[src/rtl/exec_pkg.sv]
// Shared definitions for the execute stage: opcode values, FSM state
// encoding, instruction field positions and opcode classification helpers.
// No logic; imported by exec_unit and alu8.
package exec_pkg;

    localparam int INSTR_W = 16;

    // Instruction layout {opcode, rd, rs1, rs2}
    localparam int OPC_MSB = 15;
    localparam int OPC_LSB = 12;
    localparam int RD_MSB  = 11;
    localparam int RD_LSB  = 8;
    localparam int RS1_MSB = 7;
    localparam int RS1_LSB = 4;
    localparam int RS2_MSB = 3;
    localparam int RS2_LSB = 0;

    localparam logic [3:0] OP_NOP = 4'd0;
    localparam logic [3:0] OP_ADD = 4'd1;
    localparam logic [3:0] OP_SUB = 4'd2;
    localparam logic [3:0] OP_AND = 4'd3;
    localparam logic [3:0] OP_OR  = 4'd4;
    localparam logic [3:0] OP_XOR = 4'd5;
    localparam logic [3:0] OP_SHL = 4'd6;
    localparam logic [3:0] OP_SHR = 4'd7;
    localparam logic [3:0] OP_LDI = 4'd8;
    localparam logic [3:0] OP_MOV = 4'd9;

    typedef enum logic [1:0] {
        ST_IDLE  = 2'd0,
        ST_READ  = 2'd1,
        ST_EXEC  = 2'd2,
        ST_WRITE = 2'd3
    } state_e;

    // Opcodes that produce a result: they write rd and update flag_zero.
    function automatic logic op_writes(input logic [3:0] op);
        return (op >= OP_ADD) && (op <= OP_MOV);
    endfunction

    // Only ADD/SUB touch flag_carry; everything else holds it.
    function automatic logic op_sets_carry(input logic [3:0] op);
        return (op == OP_ADD) || (op == OP_SUB);
    endfunction

endpackage

[src/rtl/exec_unit_alu8.sv]
// alu8: combinational ALU for the execute stage.
// Latency: zero cycles (pure combinational).
// Backpressure: none; the caller samples the outputs when it needs them.
// Ports: op_i opcode, a_i/b_i operands, imm_i LDI immediate;
//        result_o wrapped result, carry_o carry/borrow, illegal_o undefined opcode.
module alu8
    import exec_pkg::*;
#(
    parameter int WIDTH = 8
) (
    input  logic [3:0]       op_i,
    input  logic [WIDTH-1:0] a_i,
    input  logic [WIDTH-1:0] b_i,
    input  logic [WIDTH-1:0] imm_i,
    output logic [WIDTH-1:0] result_o,
    output logic             carry_o,
    output logic             illegal_o
);

    logic [WIDTH:0] sum;
    logic [WIDTH:0] diff;

    // One extra bit: sum MSB is the carry, diff MSB is the unsigned borrow.
    assign sum  = {1'b0, a_i} + {1'b0, b_i};
    assign diff = {1'b0, a_i} - {1'b0, b_i};

    always_comb begin
        result_o  = '0;
        carry_o   = 1'b0;
        illegal_o = 1'b0;
        case (op_i)
            OP_NOP: result_o = '0;
            OP_ADD: begin
                result_o = sum[WIDTH-1:0];
                carry_o  = sum[WIDTH];
            end
            OP_SUB: begin
                result_o = diff[WIDTH-1:0];
                carry_o  = diff[WIDTH];
            end
            OP_AND: result_o = a_i & b_i;
            OP_OR:  result_o = a_i | b_i;
            OP_XOR: result_o = a_i ^ b_i;
            OP_SHL: result_o = a_i << b_i[2:0];
            OP_SHR: result_o = a_i >> b_i[2:0];
            OP_LDI: result_o = imm_i;
            OP_MOV: result_o = a_i;
            default: illegal_o = 1'b1;
        endcase
    end

endmodule

[src/rtl/exec_unit.sv]
// exec_unit: four-state execute stage (IDLE/READ/EXEC/WRITE) feeding register_block.
// Latency: accept edge -> READ -> EXEC -> WRITE, 4 cycles per instruction.
// Backpressure: instr_ready high only in IDLE; no stalls once accepted.
// Ports: clock/reset_n; instr_valid/instr/instr_ready upstream handshake;
//        read{1,2}_id/_value register reads; write_id/write_value register write;
//        done/illegal completion pulses; flag_zero/flag_carry architectural flags.
module exec_unit
    import exec_pkg::*;
#(
    parameter int WIDTH    = 8,
    parameter int REG_ID_W = 4
) (
    input  logic                clock,
    input  logic                reset_n,
    input  logic                instr_valid,
    input  logic [INSTR_W-1:0]  instr,
    output logic                instr_ready,
    output logic [REG_ID_W-1:0] read1_id,
    input  logic [WIDTH-1:0]    read1_value,
    output logic [REG_ID_W-1:0] read2_id,
    input  logic [WIDTH-1:0]    read2_value,
    output logic [REG_ID_W-1:0] write_id,
    output logic [WIDTH-1:0]    write_value,
    output logic                done,
    output logic                illegal,
    output logic                flag_zero,
    output logic                flag_carry
);

    state_e              state_q;
    logic [INSTR_W-1:0]  instr_q;
    logic [WIDTH-1:0]    a_q;
    logic [WIDTH-1:0]    b_q;
    // result/carry/illegal are loaded at the end of EXEC and cleared when
    // WRITE ends, so they are nonzero only during WRITE and double as outputs.
    logic [WIDTH-1:0]    result_q;
    logic                carry_q;
    logic                illegal_q;
    logic                done_q;
    logic                instr_ready_q;
    logic [REG_ID_W-1:0] read1_id_q;
    logic [REG_ID_W-1:0] read2_id_q;
    logic [REG_ID_W-1:0] write_id_q;
    logic                flag_zero_q;
    logic                flag_carry_q;

    logic [3:0]          op;
    logic [WIDTH-1:0]    alu_result;
    logic                alu_carry;
    logic                alu_illegal;

    assign op = instr_q[OPC_MSB:OPC_LSB];

    alu8 #(.WIDTH(WIDTH)) u_alu (
        .op_i      (op),
        .a_i       (a_q),
        .b_i       (b_q),
        .imm_i     (WIDTH'(instr_q[RS1_MSB:RS2_LSB])),
        .result_o  (alu_result),
        .carry_o   (alu_carry),
        .illegal_o (alu_illegal)
    );

    always_ff @(posedge clock or negedge reset_n) begin
        if (!reset_n) begin
            state_q       <= ST_IDLE;
            instr_q       <= '0;
            a_q           <= '0;
            b_q           <= '0;
            result_q      <= '0;
            carry_q       <= 1'b0;
            illegal_q     <= 1'b0;
            done_q        <= 1'b0;
            instr_ready_q <= 1'b1;
            read1_id_q    <= '0;
            read2_id_q    <= '0;
            write_id_q    <= '0;
            flag_zero_q   <= 1'b0;
            flag_carry_q  <= 1'b0;
        end else begin
            case (state_q)
                ST_IDLE: begin
                    if (instr_valid) begin
                        instr_q       <= instr;
                        instr_ready_q <= 1'b0;
                        // Read ids come straight from the accepted word so
                        // they are already registered during READ.
                        read1_id_q    <= REG_ID_W'(instr[RS1_MSB:RS1_LSB]);
                        read2_id_q    <= REG_ID_W'(instr[RS2_MSB:RS2_LSB]);
                        state_q       <= ST_READ;
                    end
                end
                ST_READ: begin
                    a_q        <= read1_value;
                    b_q        <= read2_value;
                    read1_id_q <= '0;
                    read2_id_q <= '0;
                    state_q    <= ST_EXEC;
                end
                ST_EXEC: begin
                    result_q   <= alu_result;
                    carry_q    <= alu_carry;
                    illegal_q  <= alu_illegal;
                    done_q     <= 1'b1;
                    // NOP and illegal opcodes present write_id 0, i.e. no write.
                    write_id_q <= op_writes(op) ? REG_ID_W'(instr_q[RD_MSB:RD_LSB])
                                                : '0;
                    state_q    <= ST_WRITE;
                end
                ST_WRITE: begin
                    if (op_writes(op)) begin
                        flag_zero_q <= (result_q == '0);
                    end
                    if (op_sets_carry(op)) begin
                        flag_carry_q <= carry_q;
                    end
                    result_q      <= '0;
                    carry_q       <= 1'b0;
                    illegal_q     <= 1'b0;
                    done_q        <= 1'b0;
                    write_id_q    <= '0;
                    instr_ready_q <= 1'b1;
                    state_q       <= ST_IDLE;
                end
                default: state_q <= ST_IDLE;
            endcase
        end
    end

    assign instr_ready = instr_ready_q;
    assign read1_id    = read1_id_q;
    assign read2_id    = read2_id_q;
    assign write_id    = write_id_q;
    assign write_value = result_q;
    assign done        = done_q;
    assign illegal     = illegal_q;
    assign flag_zero   = flag_zero_q;
    assign flag_carry  = flag_carry_q;

endmodule

[config.mk]
export PLATFORM = ihp-sg13g2
export DESIGN_NAME = exec_unit
export DESIGN_NICKNAME = d
export VERILOG_FILES = /design/src/rtl/exec_pkg.sv /design/src/rtl/exec_unit_alu8.sv /design/src/rtl/exec_unit.sv
export SDC_FILE = /design/constraint.sdc
export NUM_CORES = 1
export LEC_CHECK = 0
export ABC_AREA = 1
export ABC_CLOCK_PERIOD_IN_PS = 1490
export BUFFER_PORTS_ARGS = -buffer_cell sg13g2_buf_4
export CAP_MARGIN = 20
export CORE_UTILIZATION = 40
export CTS_CLUSTER_DIAMETER = 50
export DETAILED_ROUTE_END_ITERATION = 6
export RECOVER_POWER = 25
export SLEW_MARGIN = 0
export SYNTH_ARGS = -nofsm -noshare
export SYNTH_HDL_FRONTEND = slang
export SYNTH_HIERARCHICAL = 1
export SYNTH_SLANG_ARGS = --single-unit
[constraint.sdc]
create_clock -name clock -period 1.49 [get_ports clock]
set_input_delay 0.0745 -clock clock [delete_from_list [all_inputs] [get_ports clock]]
set_output_delay 0.0745 -clock clock [all_outputs]
set_load 0.05 [all_outputs]
Word-level counts from Yosys, hierarchy flattened:

Cells that the tools add are included.
Widths: inputs -> output; s select.

* memories kept: 0
* output and inout port bits: 25
* latch bits: 0
* bits in registers: 60
* input port bits: 35
* logic and storage cells: 67
* ROM bits: 0
* bits in writable memories: 0

* div/mod/pow operators: 0
* magnitude comparators: 2
* shifts and indexed selects: 2
* bitwise operators: 3
* muxes and demuxes: 17
* reduce and logical (&&, ||, !) cells: 14
* multipliers: 0
* add/sub/neg operators: 2
* equal/unequal tests: 13

Operators with widths (number)
* $pmux 8 s9: 1
* $pmux 4 s2: 3
* $eq 4x3->1 const B: 4
* $pmux 8 s2: 1
* $mux 4: 3
* $pmux 1 s2: 5
* $reduce_and 2->1: 5
* $reduce_or 10->1: 1
* $add 8x8->9: 1
* $sub 8x8->9: 1
* $and 8x8->8: 1
* $eq 4x2->1 const B: 2
* $eq 4x4->1 const B: 2
* $logic_not 8->1: 1
* $or 8x8->8: 1
* $pmux 2 s4: 1
* $shl 8x3->8: 1
* $shr 8x3->8: 1
* $xor 8x8->8: 1
* $reduce_bool 2->1: 3
* $eq 2x2->1 const B: 2
* $eq 4x1->1 const B: 1
* $ge 4x1->1 const B: 1
* $le 4x4->1 const B: 1
* other kinds (8): 9

Logic depth before layout (Yosys ltp):

Gate-level depths: netlist of the first run.

* depth after elaboration: 4
* depth in mapped cells: 19
* gate-level depth less buffers: 19

Hierarchy:

The synthesis of the first run kept the hierarchy.

Modules (own cells, without submodules)
* exec_unit: times used 1, area each 4376.3 sq um, cells an instance 211, sequential area each 2939.3 sq um
* alu8: times used 1, area each 2354.8 sq um, cells an instance 271, sequential area each 0.0 sq um

Worst setup path after synthesis of the first run:

Ideal clock, no wire load.

* path type: reg2reg
* from: register b_q[1]
* to: register carry_q
* arrival: 1.250 ns
* data required time: 1.362 ns
* setup time: 0.128 ns
* setup slack: 0.111 ns
* path buffers: 1
* period minus slack after synthesis: 1.379 ns
* stages on the path, launching flop included: 19
* cell sequence: dfrbpq_1 > buf_8 > xor2_1 > a21oi_2 > nand2_2 > nand3_1 > nand2_1 > nand2_2 > nand2_2 > nand2_2 > nand2_2 > nand2_2 > nand2_2 > nand2_2 > nand2_2 > nand2_2 > nand2_2 > nand2_1 > o21ai_1

* word-level cells in the longest chain between the ends: 3
* elaborated cells between the ends (all ways): 4
* classes of those cells: add/sub (2); mux (2)

RTL lines
* start: declaration: line exec_unit.sv:33 `logic [WIDTH-1:0] b_q;`
* start signal: assignment: line exec_unit.sv:95 `b_q <= read2_value;`
* $sub 8x8->9 / $add 8x8->9 (equally long branches): line exec_unit_alu8.sv:25, exec_unit_alu8.sv:24
* $pmux 1 s2 *: line exec_unit_alu8.sv:31 `case (op_i)`
* via alu_carry: line exec_unit.sv:49 `logic alu_carry;`
* $pmux 1 s2 *: line exec_unit.sv:81 `case (state_q)`
* end signal: assignment: line exec_unit.sv:102 `carry_q <= alu_carry;`
* end: declaration: line exec_unit.sv:37 `logic carry_q;`

The timed path passes the listed nets; every way through them passes the cells marked *.
A chain may end at the register's enable or synchronous reset.

Worst setup path after layout of the first run:

* from: register a_q[0]
* to: register result_q[7] (netlist: write_value[7])

* word-level cells in the longest chain between the ends: 3
* elaborated cells between the ends (all ways): 6
* classes of those cells: add/sub (2); shift (2); mux (2)

RTL lines
* start: declaration: line exec_unit.sv:32 `logic [WIDTH-1:0] a_q;`
* start signal: assignment: line exec_unit.sv:94 `a_q <= read1_value;`
* $sub 8x8->9, or another cell as far along: line exec_unit_alu8.sv:25 `assign diff = {1'b0, a_i} - {1'b0, b_i};`
* $pmux 8 s9 *: line exec_unit_alu8.sv:31
* via alu_result[7]: line exec_unit.sv:48 `logic [WIDTH-1:0] alu_result;`
* $pmux 8 s2 *: line exec_unit.sv:81
* end signal: assignment: line exec_unit.sv:101 `result_q <= alu_result;`
* end: declaration: line exec_unit.sv:36 `logic [WIDTH-1:0] result_q;`

Marked as above.

==> results.cfg, run 1 <==
[routing]
drt-pass1-iter-count = 4
drt_iter0_drc = 290
route.detailed.drc = 0
vias_per_cell = 5.82
wl_per_cell_um = 23.1
postRouteWirelength_mm = 15.1
detailroute.via_count = 3809
detail-route-antenna-nets = 0

[critical_path]
timing.critical_path.cells = inv_1 > nand2_2 > a21oi_2 > nand2_2 > nand3_1 > nand2_1 > nand2_2 > nand2_1 > nand2_2 > nand2_1 > nand2_1 > nand2_1 > nand2_1 > nand2_1 > nor2b_1 > nor2b_1 > nand2_1 > nand2_1 > o21ai_1
timing.rr.end = write_value[7]
critical_path_peak_fanout = 5
worst-endpoint-required_ns = 1.70
cp.buffers_inverters = 1
timing.critical_path.mode_cell = sg13g2_nand2_1
critical-path-max-stage-delay_ns = 0.20
worst_setup_path_end_kind = register
start_of_the_worst_register_to_register_path = a_q[0]
crit_arrival_ns = 1.65
critical-path-slowest-cell = sg13g2_dfrbpq_2
worst-r2r-setup-slack_ns = 0.05
worstRegToRegCells = 19
worstSetupStartpointType = register
delay_heaviest_family_cp = simple AND/OR/NAND/NOR gates
critical_path_class = register to register

[placed_design]
portBuffers = 59
routabilityCongestion = 0.506
post-dp-hpwl_mm = 11.7
place_ws_ns = 0.0174

[floorplanning]
die_h_um = 165
top_level_ports = 60
core-area_mm2 = 0.0161
floorplan.die.width_um = 165
row_count = 33
floorplan.die_area_mm2 = 0.0271
well_tap_count = 0
initial_core_util = 0.418

[cells_and_area]
num-nets-final = 688
area_growth_pct = 33.0
antenna-diode-count = 0
drive_gt1_frac = 0.188
num-fill-cells = 907

[global_routing]
vias_in_the_first_global_route = 3856
grt_first_pass_wirelength_mm = 24.1
largest_net_degree_at_the_start_of_global_routing = 17
leftover_overflow_at_the_end_of_global_routing = 0
grtUsageTotal = 0.0795
grt_antenna_before_repair = 0

[pwr]
power_frac_clock = 0.144
total_switching_power_w = 0.00332
static-leakage-power_nw = 508
combPwrFrac = 0.454
power.density_cell_area_mw_per_mm2 = 1000
max-vdd-ir-drop_mv = 10.7
netSwitchingFraction = 0.370
pwr-share-seq = 0.402
internal_power_w = 0.00564

[sta]
worst_slew_margin_rel = 0.908
worst_slack_ns = 0.0518
finalSetupTns_ns = 0
period_minus_slack_ns = 1.44
timing_worst_slew_pin_value_ns = 0.231
maxClockFrequency_mhz = 695
number_of_failing_hold_endpoints_at_the_final_stage = 0
setup_viol = 0
final-max-slew-violation-count = 0
fin_skew_ns = 0.00666
final_period_util = 0.965
number_of_max_fanout_violations_in_the_final_report = 1
grt_setup_unrepaired = yes

[clock_network]
path_clk_slew_ns = 0.03
tritoncts = done
cts_max_level = 4
clk_path_buf_depth = 2
clock_tree.root_cell = sg13g2_buf_4
clkLatencyLatePin_ns = 0.34
clock-sinks = 60
cts_buffers = 17

[logic_synthesis]
seq_area_frac_synth = 0.437
ys_warn_count = 4
synth.top_cells.by_area = sg13g2_dfrbpq_1 44%, sg13g2_nand2_1 10%, sg13g2_mux2_1 6.2%, sg13g2_o21ai_1 5.9%, sg13g2_inv_1 5.9%
synthesis.instances = 482
synth_top_flop_cell = sg13g2_dfrbpq_1
synth.top_cells.by_count = 93 x sg13g2_nand2_1, 73 x sg13g2_inv_1, 60 x sg13g2_dfrbpq_1
synthesized_net_count = 517
yosys.area.top_type = sg13g2_dfrbpq_1
yosysMostFrequentCell = sg13g2_nand2_1
yosysUniqueCellTypes = 28
syn_area_mm2 = 0.00673
synth.top_cell.area_share = 0.437
post_synth.cell_area_avg_um2 = 14.0
synth-seq-cells = 60

[hold_path]
hold_start = flag_carry
hold_path_class = register to register
timing.hold.worst_endpoint = flag_carry
number_of_cells_traversed_by_the_worst_hold_path = 2

[outcome]
outcome = complete, but fails checks
failed_checks = fanout limit

[job]
cap_viol_max_count = 0
==> routing by layer <==
| layer | track usage | routed length (um) | up-vias |
|---|---|---|---|
| Metal2 | 0.201 | 7760 | 1730 |
| Metal4 | 0.00169 | 761 | 2 |
| Metal1 | - | - | 1975 |
| Metal3 | 0.124 | 6580 | 102 |
| Metal5 | 0 | 26 | - |
==> layout by cell type, fill, tap and decap left out, types with 9 or more instances in the layout <==
cell | netlist | final
sg13g2_buf_8 | 4 | 16
sg13g2_nand3_1 | 27 | 27
sg13g2_o21ai_1 | 44 | 44
sg13g2_buf_4 | 2 | 61
sg13g2_nand2_1 | 93 | 92
sg13g2_a21oi_1 | 23 | 21
sg13g2_buf_1 | 4 | 65
sg13g2_dfrbpq_1 | 60 | 53
sg13g2_nor2_1 | 40 | 40
sg13g2_dlygate4sd3_1 | 0 | 34
sg13g2_inv_1 | 73 | 74
sg13g2_nand2_2 | 18 | 19
sg13g2_mux2_1 | 23 | 23
sg13g2_a221oi_1 | 9 | 9
==> state kept, by name, summed over array words and instances (netlist names) <==
| name | flops |
|---|---|
| done | 1 |
| illegal | 1 |
| b_q | 8 |
| state_q | 2 |
| a_q | 8 |
| carry_q | 1 |
| instr_q | 16 |
| read2_id | 4 |
| write_value | 8 |
| flag_carry | 1 |
| flag_zero | 1 |
| instr_ready | 1 |
| write_id | 4 |
| read1_id | 4 |
==> power groups by stage <==
stage | logic (W) | registers [W] | clock network, W
6_report | 0.00407 | 0.00361 | 0.00129
5_1_grt | 0.00449 | 0.00368 | 0.00139
4_1_cts | 0.00390 | 0.00359 | 0.00132
3_5_place_dp | 0.00383 | 0.00360 | 0
3_3_place_gp | 0.00378 | 0.00359 | 0
2_1_floorplan | 0.00244 | 0.00382 | 0
==> worst reg2reg max path: stages, from the launching register on <==
cell             delay [ns]
sg13g2_dfrbpq_2        0.20
sg13g2_inv_1           0.06
sg13g2_nand2_2         0.09
sg13g2_a21oi_2         0.09
sg13g2_nand2_2         0.06
sg13g2_nand3_1         0.06
sg13g2_nand2_1         0.07
sg13g2_nand2_2         0.05
sg13g2_nand2_1         0.06
sg13g2_nand2_2         0.05
sg13g2_nand2_1         0.06
sg13g2_nand2_1         0.07
sg13g2_nand2_1         0.06
sg13g2_nand2_1         0.05
sg13g2_nand2_1         0.06
sg13g2_nor2b_1         0.07
sg13g2_nor2b_1         0.04
sg13g2_nand2_1         0.03
sg13g2_nand2_1         0.05
sg13g2_o21ai_1         0.04
==> metrics by stage <==
step	power, W	area [um2]	std cells	hold WS (ns)	utilization
final	0.00896	8950	655	0.289	0.556
after floorplan	0.00626	6730	482	0.172	-
after global routing	0.00956	8950	655	0.277	0.556
after detailed placement	0.00743	7850	586	0.262	0.488
after global placement	0.00737	7850	586	0.260	0.488
after CTS	0.00880	8820	641	0.290	0.548
==> final cells by class <==
type	count	area, um2	area share
Inverter	75	425	0.0474
Multi-Input combinational cell	336	3230	0.360
Clock inverter	4	21.8	0.00243
Timing Repair Buffer	163	1930	0.216
Clock buffer	17	392	0.0438
Sequential cell	60	2950	0.330
==> worst max-delay path by stage <==
stage,cells past startpoint,startpoint,endpoint
after floorplan,18,b_q[1],carry_q
after global placement,19,a_q[2],write_value[7]
after detailed placement,17,b_q[1],carry_q
after CTS,17,b_q[1],carry_q
after global routing,19,a_q[0],write_value[7]
final,19,a_q[0],write_value[7]
==> logic make-up (layout without fill, tap and decap cells) <==
| family | Yosys count | count (layout) | share of synthesized area |
|---|---|---|---|
| and+or+nand+nor | 218 | 218 | 0.270 |
| muxes | 23 | 23 | 0.0620 |
| DFF | 60 | 60 | 0.437 |
| AOI/OAI and AO/OA | 91 | 91 | 0.137 |
| buffers and inverters | 86 | 259 | 0.0863 |
| xor gates and xnor gates | 4 | 4 | 0.00863 |
==> what timing repair did <==
item / CTS / global route
hold buffers: 34 / 0
resized for setup: 0 / 15
endpoints found under the hold margin: 44 / 0
setup endpoints to repair: 0 / 6
setup buffers: 0 / 14
Power figures use the tool's default switching activity.
==> run 2: changes to the inputs <==
- ABC_CLOCK_PERIOD_IN_PS: 1490 -> 1500
- clock period: 1.49 -> 1.5 ns (I/O delays scaled with it)
==> run 2 against run 1 <==
The run still ends with fanout limit unresolved. Non-clock buffer count shrank 2. Routed wire length is 0.43% higher. Core utilization shrank 0.18 points. Maximum frequency increased by 1.0%. Sequential power about the same. Global-route usage shrank 0.13 points. Final cell count is 0.31% lower. Clock power about the same. Flip-flop and latch count is the same. Die area unchanged. Critical path type unchanged. Critical endpoint is now carry_q. Largest cell class unchanged.
==> results.cfg, run 2 (synthesis gave the netlist of run 1 again) <==
[placed_design]
place_ws_ns = 0.0218
post-dp-hpwl_mm = 11.6
routabilityCongestion = 0.523
dpl-instance-area_mm2 = 0.00783
portBuffers = 59

[floorplanning]
die_h_um = 165
well_tap_count = 0
row_count = 33
top_level_ports = 60
core-area_mm2 = 0.0161
initial_core_util = 0.418
floorplan.die.width_um = 165
floorplan.die_area_mm2 = 0.0271

[global_routing]
vias_in_the_first_global_route = 3929
groute.layer.metal2.usage = 0.192
grt-busiest-layer = Metal2
gr_util_metal4 = 0.00456
grtUsageTotal = 0.0782
leftover_overflow_at_the_end_of_global_routing = 0
largest_net_degree_at_the_start_of_global_routing = 17
grt_antenna_before_repair = 0
globalRoutemetal3Util = 0.124
grt_first_pass_wirelength_mm = 24.0

[sta]
number_of_max_fanout_violations_in_the_final_report = 1
final-max-slew-violation-count = 0
period_minus_slack_ns = 1.42
timing_worst_slew_pin_value_ns = 0.242
worst_slack_ns = 0.0766
fin_skew_ns = 0.00493
setup_viol = 0
maxClockFrequency_mhz = 703
finalSetupTns_ns = 0
number_of_failing_hold_endpoints_at_the_final_stage = 0
grt_setup_unrepaired = yes
final_period_util = 0.949
finalHoldWorstSlack_ns = 0.295
worst_slew_margin_rel = 0.903

[routing]
wl_per_cell_um = 23.3
detail-route-antenna-nets = 0
route.detailed.drc = 0
vias_per_cell = 5.82
drt-pass1-iter-count = 4
drt_iter0_drc = 216
detailroute.via_count = 3798
postRouteWirelength_mm = 15.2

[clock_network]
clock_tree.root_cell = sg13g2_buf_4
path_clk_slew_ns = 0.03
clk_path_buf_depth = 2
cts_max_level = 4
clock-sinks = 60
clkLatencyLatePin_ns = 0.33
cts_buffers = 17
tritoncts = done

[pwr]
total_switching_power_w = 0.00333
combPwrFrac = 0.455
internal_power_w = 0.00559
power.density_cell_area_mw_per_mm2 = 999
static-leakage-power_nw = 507
pwr-share-seq = 0.403
power_frac_clock = 0.142
netSwitchingFraction = 0.373
max-vdd-ir-drop_mv = 19.6

[cells_and_area]
num-nets-final = 686
top_register = instr_q
final_common_cell = sg13g2_nand2_1
utilization = 0.554
drive_gt1_frac = 0.191
number_of_flip_flops_in_the_largest_register = 16
antenna-diode-count = 0
multiInputGateArea_mm2 = 0.00324
most-common-layout-cells = 87 x sg13g2_nand2_1, 72 x sg13g2_inv_1, 67 x sg13g2_buf_1
final_area_mm2 = 0.00892
num-fill-cells = 929
area_growth_pct = 32.5
sequential_cell_area_mm2 = 0.00295

[critical_path]
worst_setup_path_end_kind = register
critical_path_class = register to register
critical_path_peak_fanout = 6
crit_arrival_ns = 1.62
worst-endpoint-required_ns = 1.70
worstSetupStartpointType = register

[outcome]
outcome = complete, but fails checks
failed_checks = fanout limit

[job]
cap_viol_max_count = 0

[hold_path]
hold_path_class = register to register
==> run 2: per-stage QoR <==
step | std cells | power, W
2_1_floorplan | 482 | 0.00622
3_3_place_gp | 583 | 0.00732
3_5_place_dp | 583 | 0.00737
4_1_cts | 638 | 0.00875
5_1_grt | 653 | 0.00951
6_report | 653 | 0.00891
==> run 2: power by group through the flow <==
stage / logic (W) / registers [W] / clock network (W)
2_1_floorplan: 0.00242 / 0.00380 / 0
3_3_place_gp: 0.00375 / 0.00357 / 0
3_5_place_dp: 0.00378 / 0.00359 / 0
4_1_cts: 0.00387 / 0.00357 / 0.00131
5_1_grt: 0.00447 / 0.00367 / 0.00137
6_report: 0.00405 / 0.00359 / 0.00127
==> run 2: final cells by class <==
type                    instances  area share
repair buffers                161       0.212
flip-flops and latches         60       0.331
inverters                      75      0.0480
clock buffers                  17      0.0439
clock inverters                 4     0.00244
multi-input cells             336       0.363
==> run 2: repair_timing <==
action	in CTS	in global routing
hold buffers	34	0
resized for setup	0	20
endpoints found under the setup margin	0	7
setup buffers	0	15
hold endpoints to repair	45	0
==> run 2: metal layers <==
metal   routed length [um]  vias up  part of all wire
Metal1                   -     1968                 -
Metal3                6620       99              0.44
Metal2                7900     1731              0.52
Metal4                 669        0             0.044
Metal5                   0        -                 0
==> run 2: critical path: stages (launching register included) <==
cell and delay, ns:
sg13g2_dfrbpq_2 0.23, sg13g2_xor2_1 0.15, sg13g2_a21oi_2 0.10, sg13g2_nand2_2 0.05
sg13g2_nand3_1 0.11, sg13g2_nand2_1 0.07, sg13g2_nand2_2 0.07, sg13g2_nand2_2 0.04
sg13g2_nand2_2 0.06, sg13g2_nand2_2 0.04, sg13g2_nand2_2 0.07, sg13g2_nand2_2 0.04
sg13g2_nand2_2 0.06, sg13g2_nand2_2 0.04, sg13g2_nand2_2 0.04, sg13g2_nand2_2 0.04
sg13g2_nand2_2 0.05, sg13g2_o21ai_1 0.04
==> run 2: path summary, 6_finish.rpt <==
| path | from | end | slack, ns | cells past startpoint |
|---|---|---|---|---|
| max | b_q[1] | carry_q | 0.08 | 17 |
| min | carry_q | carry_q | 0.29 | 2 |
| min reg2reg | carry_q | carry_q | 0.29 | 2 |
| min in group asynchronous | reset_n | b_q[0] | 0.45 | 2 |
| max reg2reg | b_q[1] | carry_q | 0.08 | 17 |
| max in group asynchronous | reset_n | instr_q[10] | 0.51 | 4 |
==> run 3: changes to the inputs <==
- ABC_AREA: 1 -> unset
==> run 3 against run 2 <==
The run still ends with fanout limit unresolved. Combinational power up 48%. Synthesized area grew 16%. Synthesized cell count grew 4.1%. Non-clock buffer count rose by 44. Core utilization increased by 0.27 points. Total power grew 34%. Register-to-register slack lost 0.04 ns. Clock power rose by 74%. Setup slack lost 0.044 ns. First-iteration DRC count rose by 50%. Hold slack gained 0.011 ns. Final cell count is 6.6% higher. Largest cell class unchanged.
==> results.cfg, run 3 <==
[outcome]
outcome = complete, but fails checks
failed_checks = fanout limit

[global_routing]
grtUsageTotal = 0.0869
grt_antenna_before_repair = 0
largest_net_degree_at_the_start_of_global_routing = 17
grt_first_pass_wirelength_mm = 30.6
leftover_overflow_at_the_end_of_global_routing = 0
vias_in_the_first_global_route = 4590

[sta]
timing_worst_slew_pin_value_ns = 0.329
worst_slack_ns = 0.0328
final-max-slew-violation-count = 0
number_of_failing_hold_endpoints_at_the_final_stage = 0
setup_viol = 0
period_minus_slack_ns = 1.47
number_of_max_fanout_violations_in_the_final_report = 1
worst_slew_margin_rel = 0.869
maxClockFrequency_mhz = 682
grt_setup_unrepaired = yes
fin_skew_ns = 0.00178
finalHoldWorstSlack_ns = 0.306
final_period_util = 0.978

[placed_design]
portBuffers = 59
routabilityCongestion = 0.535
post-dp-hpwl_mm = 15.2
place_ws_ns = 0.0184

[cells_and_area]
number_of_flip_flops_in_the_largest_register = 16
antenna-diode-count = 0
num-fill-cells = 1010
drive_gt1_frac = 0.178
area_growth_pct = 35.5
final_common_cell = sg13g2_buf_1
num-nets-final = 729
most-common-layout-cells = 89 x sg13g2_buf_1, 63 x sg13g2_buf_4, 53 x sg13g2_dfrbpq_1
utilization = 0.557
top_register = instr_q

[clock_network]
tritoncts = done
cts_buffers = 17
clk_path_buf_depth = 2
clock-sinks = 60
path_clk_slew_ns = 0.03
clock_tree.root_cell = sg13g2_buf_8
clkLatencyLatePin_ns = 0.29
cts_max_level = 4

[logic_synthesis]
synth-seq-cells = 60
synth.top_cells.by_count = 60 x sg13g2_dfrbpq_1, 44 x sg13g2_mux2_1, 42 x sg13g2_o21ai_1
synthesis.instances = 502
synth.top_cells.by_area = sg13g2_dfrbpq_1 38%, sg13g2_mux2_1 10%, sg13g2_o21ai_1 4.9%, sg13g2_a22oi_1 4.2%, sg13g2_a21oi_1 3.4%
post_synth.cell_area_avg_um2 = 15.5
synthesized_net_count = 537
yosys.area.top_type = sg13g2_dfrbpq_1
syn_area_mm2 = 0.00778
synth.top_cell.area_share = 0.378
yosysUniqueCellTypes = 37
ys_warn_count = 4
yosysMostFrequentCell = sg13g2_dfrbpq_1
seq_area_frac_synth = 0.378
synth_top_flop_cell = sg13g2_dfrbpq_1

[job]
cap_viol_max_count = 0

[critical_path]
worstSetupStartpointType = register
worst_setup_path_end_kind = register
critical_path_class = register to register
critical_path_peak_fanout = 5
crit_arrival_ns = 1.64
worst-endpoint-required_ns = 1.67

[floorplanning]
row_count = 36
floorplan.die.width_um = 174
well_tap_count = 0
initial_core_util = 0.411
core-area_mm2 = 0.0189
die_h_um = 174
floorplan.die_area_mm2 = 0.0304
top_level_ports = 60

[routing]
metal4_wire_len_mm = 1.34
wl_per_cell_um = 27.9
postRouteWirelength_mm = 19.4
vias_per_cell = 6.65
detailroute.via_count = 4626
drt-pass1-iter-count = 5
route.detailed.drc = 0
detail-route-antenna-nets = 0
drt_iter0_drc = 323
metal3_length_mm = 7.94
wl_metal2_mm = 10.1

[pwr]
max-vdd-ir-drop_mv = 23.6
fin_total_pwr_w = 0.0120
static-leakage-power_nw = 615
power.density_cell_area_mw_per_mm2 = 1140

[hold_path]
hold_path_class = register to register
[run 3: cell count changes in the layout (fill, tap and decap cells not counted), sizes merged, moves of 9 or more]
cell and delta:
nand2 -78, inv -43, mux2 +21, buf +44, nor2 -13, nor2b +20
a21o +9, a22oi +23, and2 +11
[run 3: critical path: stages, from the launching register on]
cell and delay (ns):
sg13g2_dfrbpq_1 0.21, sg13g2_a22oi_1 0.14, sg13g2_nor4_2 0.31, sg13g2_o21ai_1 0.11
sg13g2_nand4_1 0.09, sg13g2_mux2_1 0.18, sg13g2_or4_1 0.19, sg13g2_a22oi_1 0.08
sg13g2_inv_1 0.04
[run 3: worst paths after layout]
| path | startpoint | end | slack [ns] | cells past startpoint |
|---|---|---|---|---|
| min reg2reg | read1_id[0] | read1_id[0] | 0.31 | 2 |
| min in group asynchronous | reset_n | instr_q[11] | 0.49 | 2 |
| max reg2reg | a_q[1] | write_value[7] | 0.03 | 8 |
| min | read1_id[0] | read1_id[0] | 0.31 | 2 |
| max in group asynchronous | reset_n | b_q[1] | 0.48 | 4 |
| max | a_q[1] | write_value[7] | 0.03 | 8 |
[run 3: power by group]
group	internal [W]	switching, W	total [W]
registers	0.00323	0.000529	0.00376
clock network	0.00160	0.000608	0.00221
logic	0.00276	0.00325	0.00601
total	0.00759	0.00439	0.0120
[run 3: cell type report]
| type | count | area (um2) | area share |
|---|---|---|---|
| inverter | 32 | 178 | 0.0169 |
| multi-input combinational | 378 | 4280 | 0.406 |
| clock buffer | 17 | 749 | 0.0711 |
| timing repair buffer | 205 | 2360 | 0.224 |
| clock inverter | 4 | 21.8 | 0.00207 |
| sequential | 60 | 2950 | 0.280 |
[run 3: logic make-up after synthesis]
family                    Yosys count  share of synthesized area
AOI/OAI and AO/OA                 131                      0.177
xor gates and xnor gates            7                     0.0131
buffers and inverters              64                     0.0767
DFF                                60                      0.378
muxes                              49                      0.127
and+or+nand+nor                   191                      0.228
[run 3: metal layers]
| layer | part of all wire | global-route usage | vias to the layer above |
|---|---|---|---|
| Metal2 | 0.52 | 0.233 | 2133 |
| Metal1 | - | - | 2267 |
| Metal3 | 0.41 | 0.123 | 222 |
| Metal4 | 0.069 | 0.00460 | 4 |
| Metal5 | 0.00026 | 0 | - |
[run 3: per-stage QoR]
step	instances	setup TNS [ns]	cell area, um2
4_1_cts	690	0	10400
3_5_place_dp	635	0	9120
5_1_grt	696	-0.164	10500
3_3_place_gp	635	0	9120
6_report	696	0	10500
2_1_floorplan	502	0	7780
[run 3: timing repair]
action                                  CTS  global route
endpoints found under the setup margin    0             7
endpoints found under the hold margin    41             0
setup buffers                             0             6
hold buffers                             34             0
gates resized for setup                   0            22
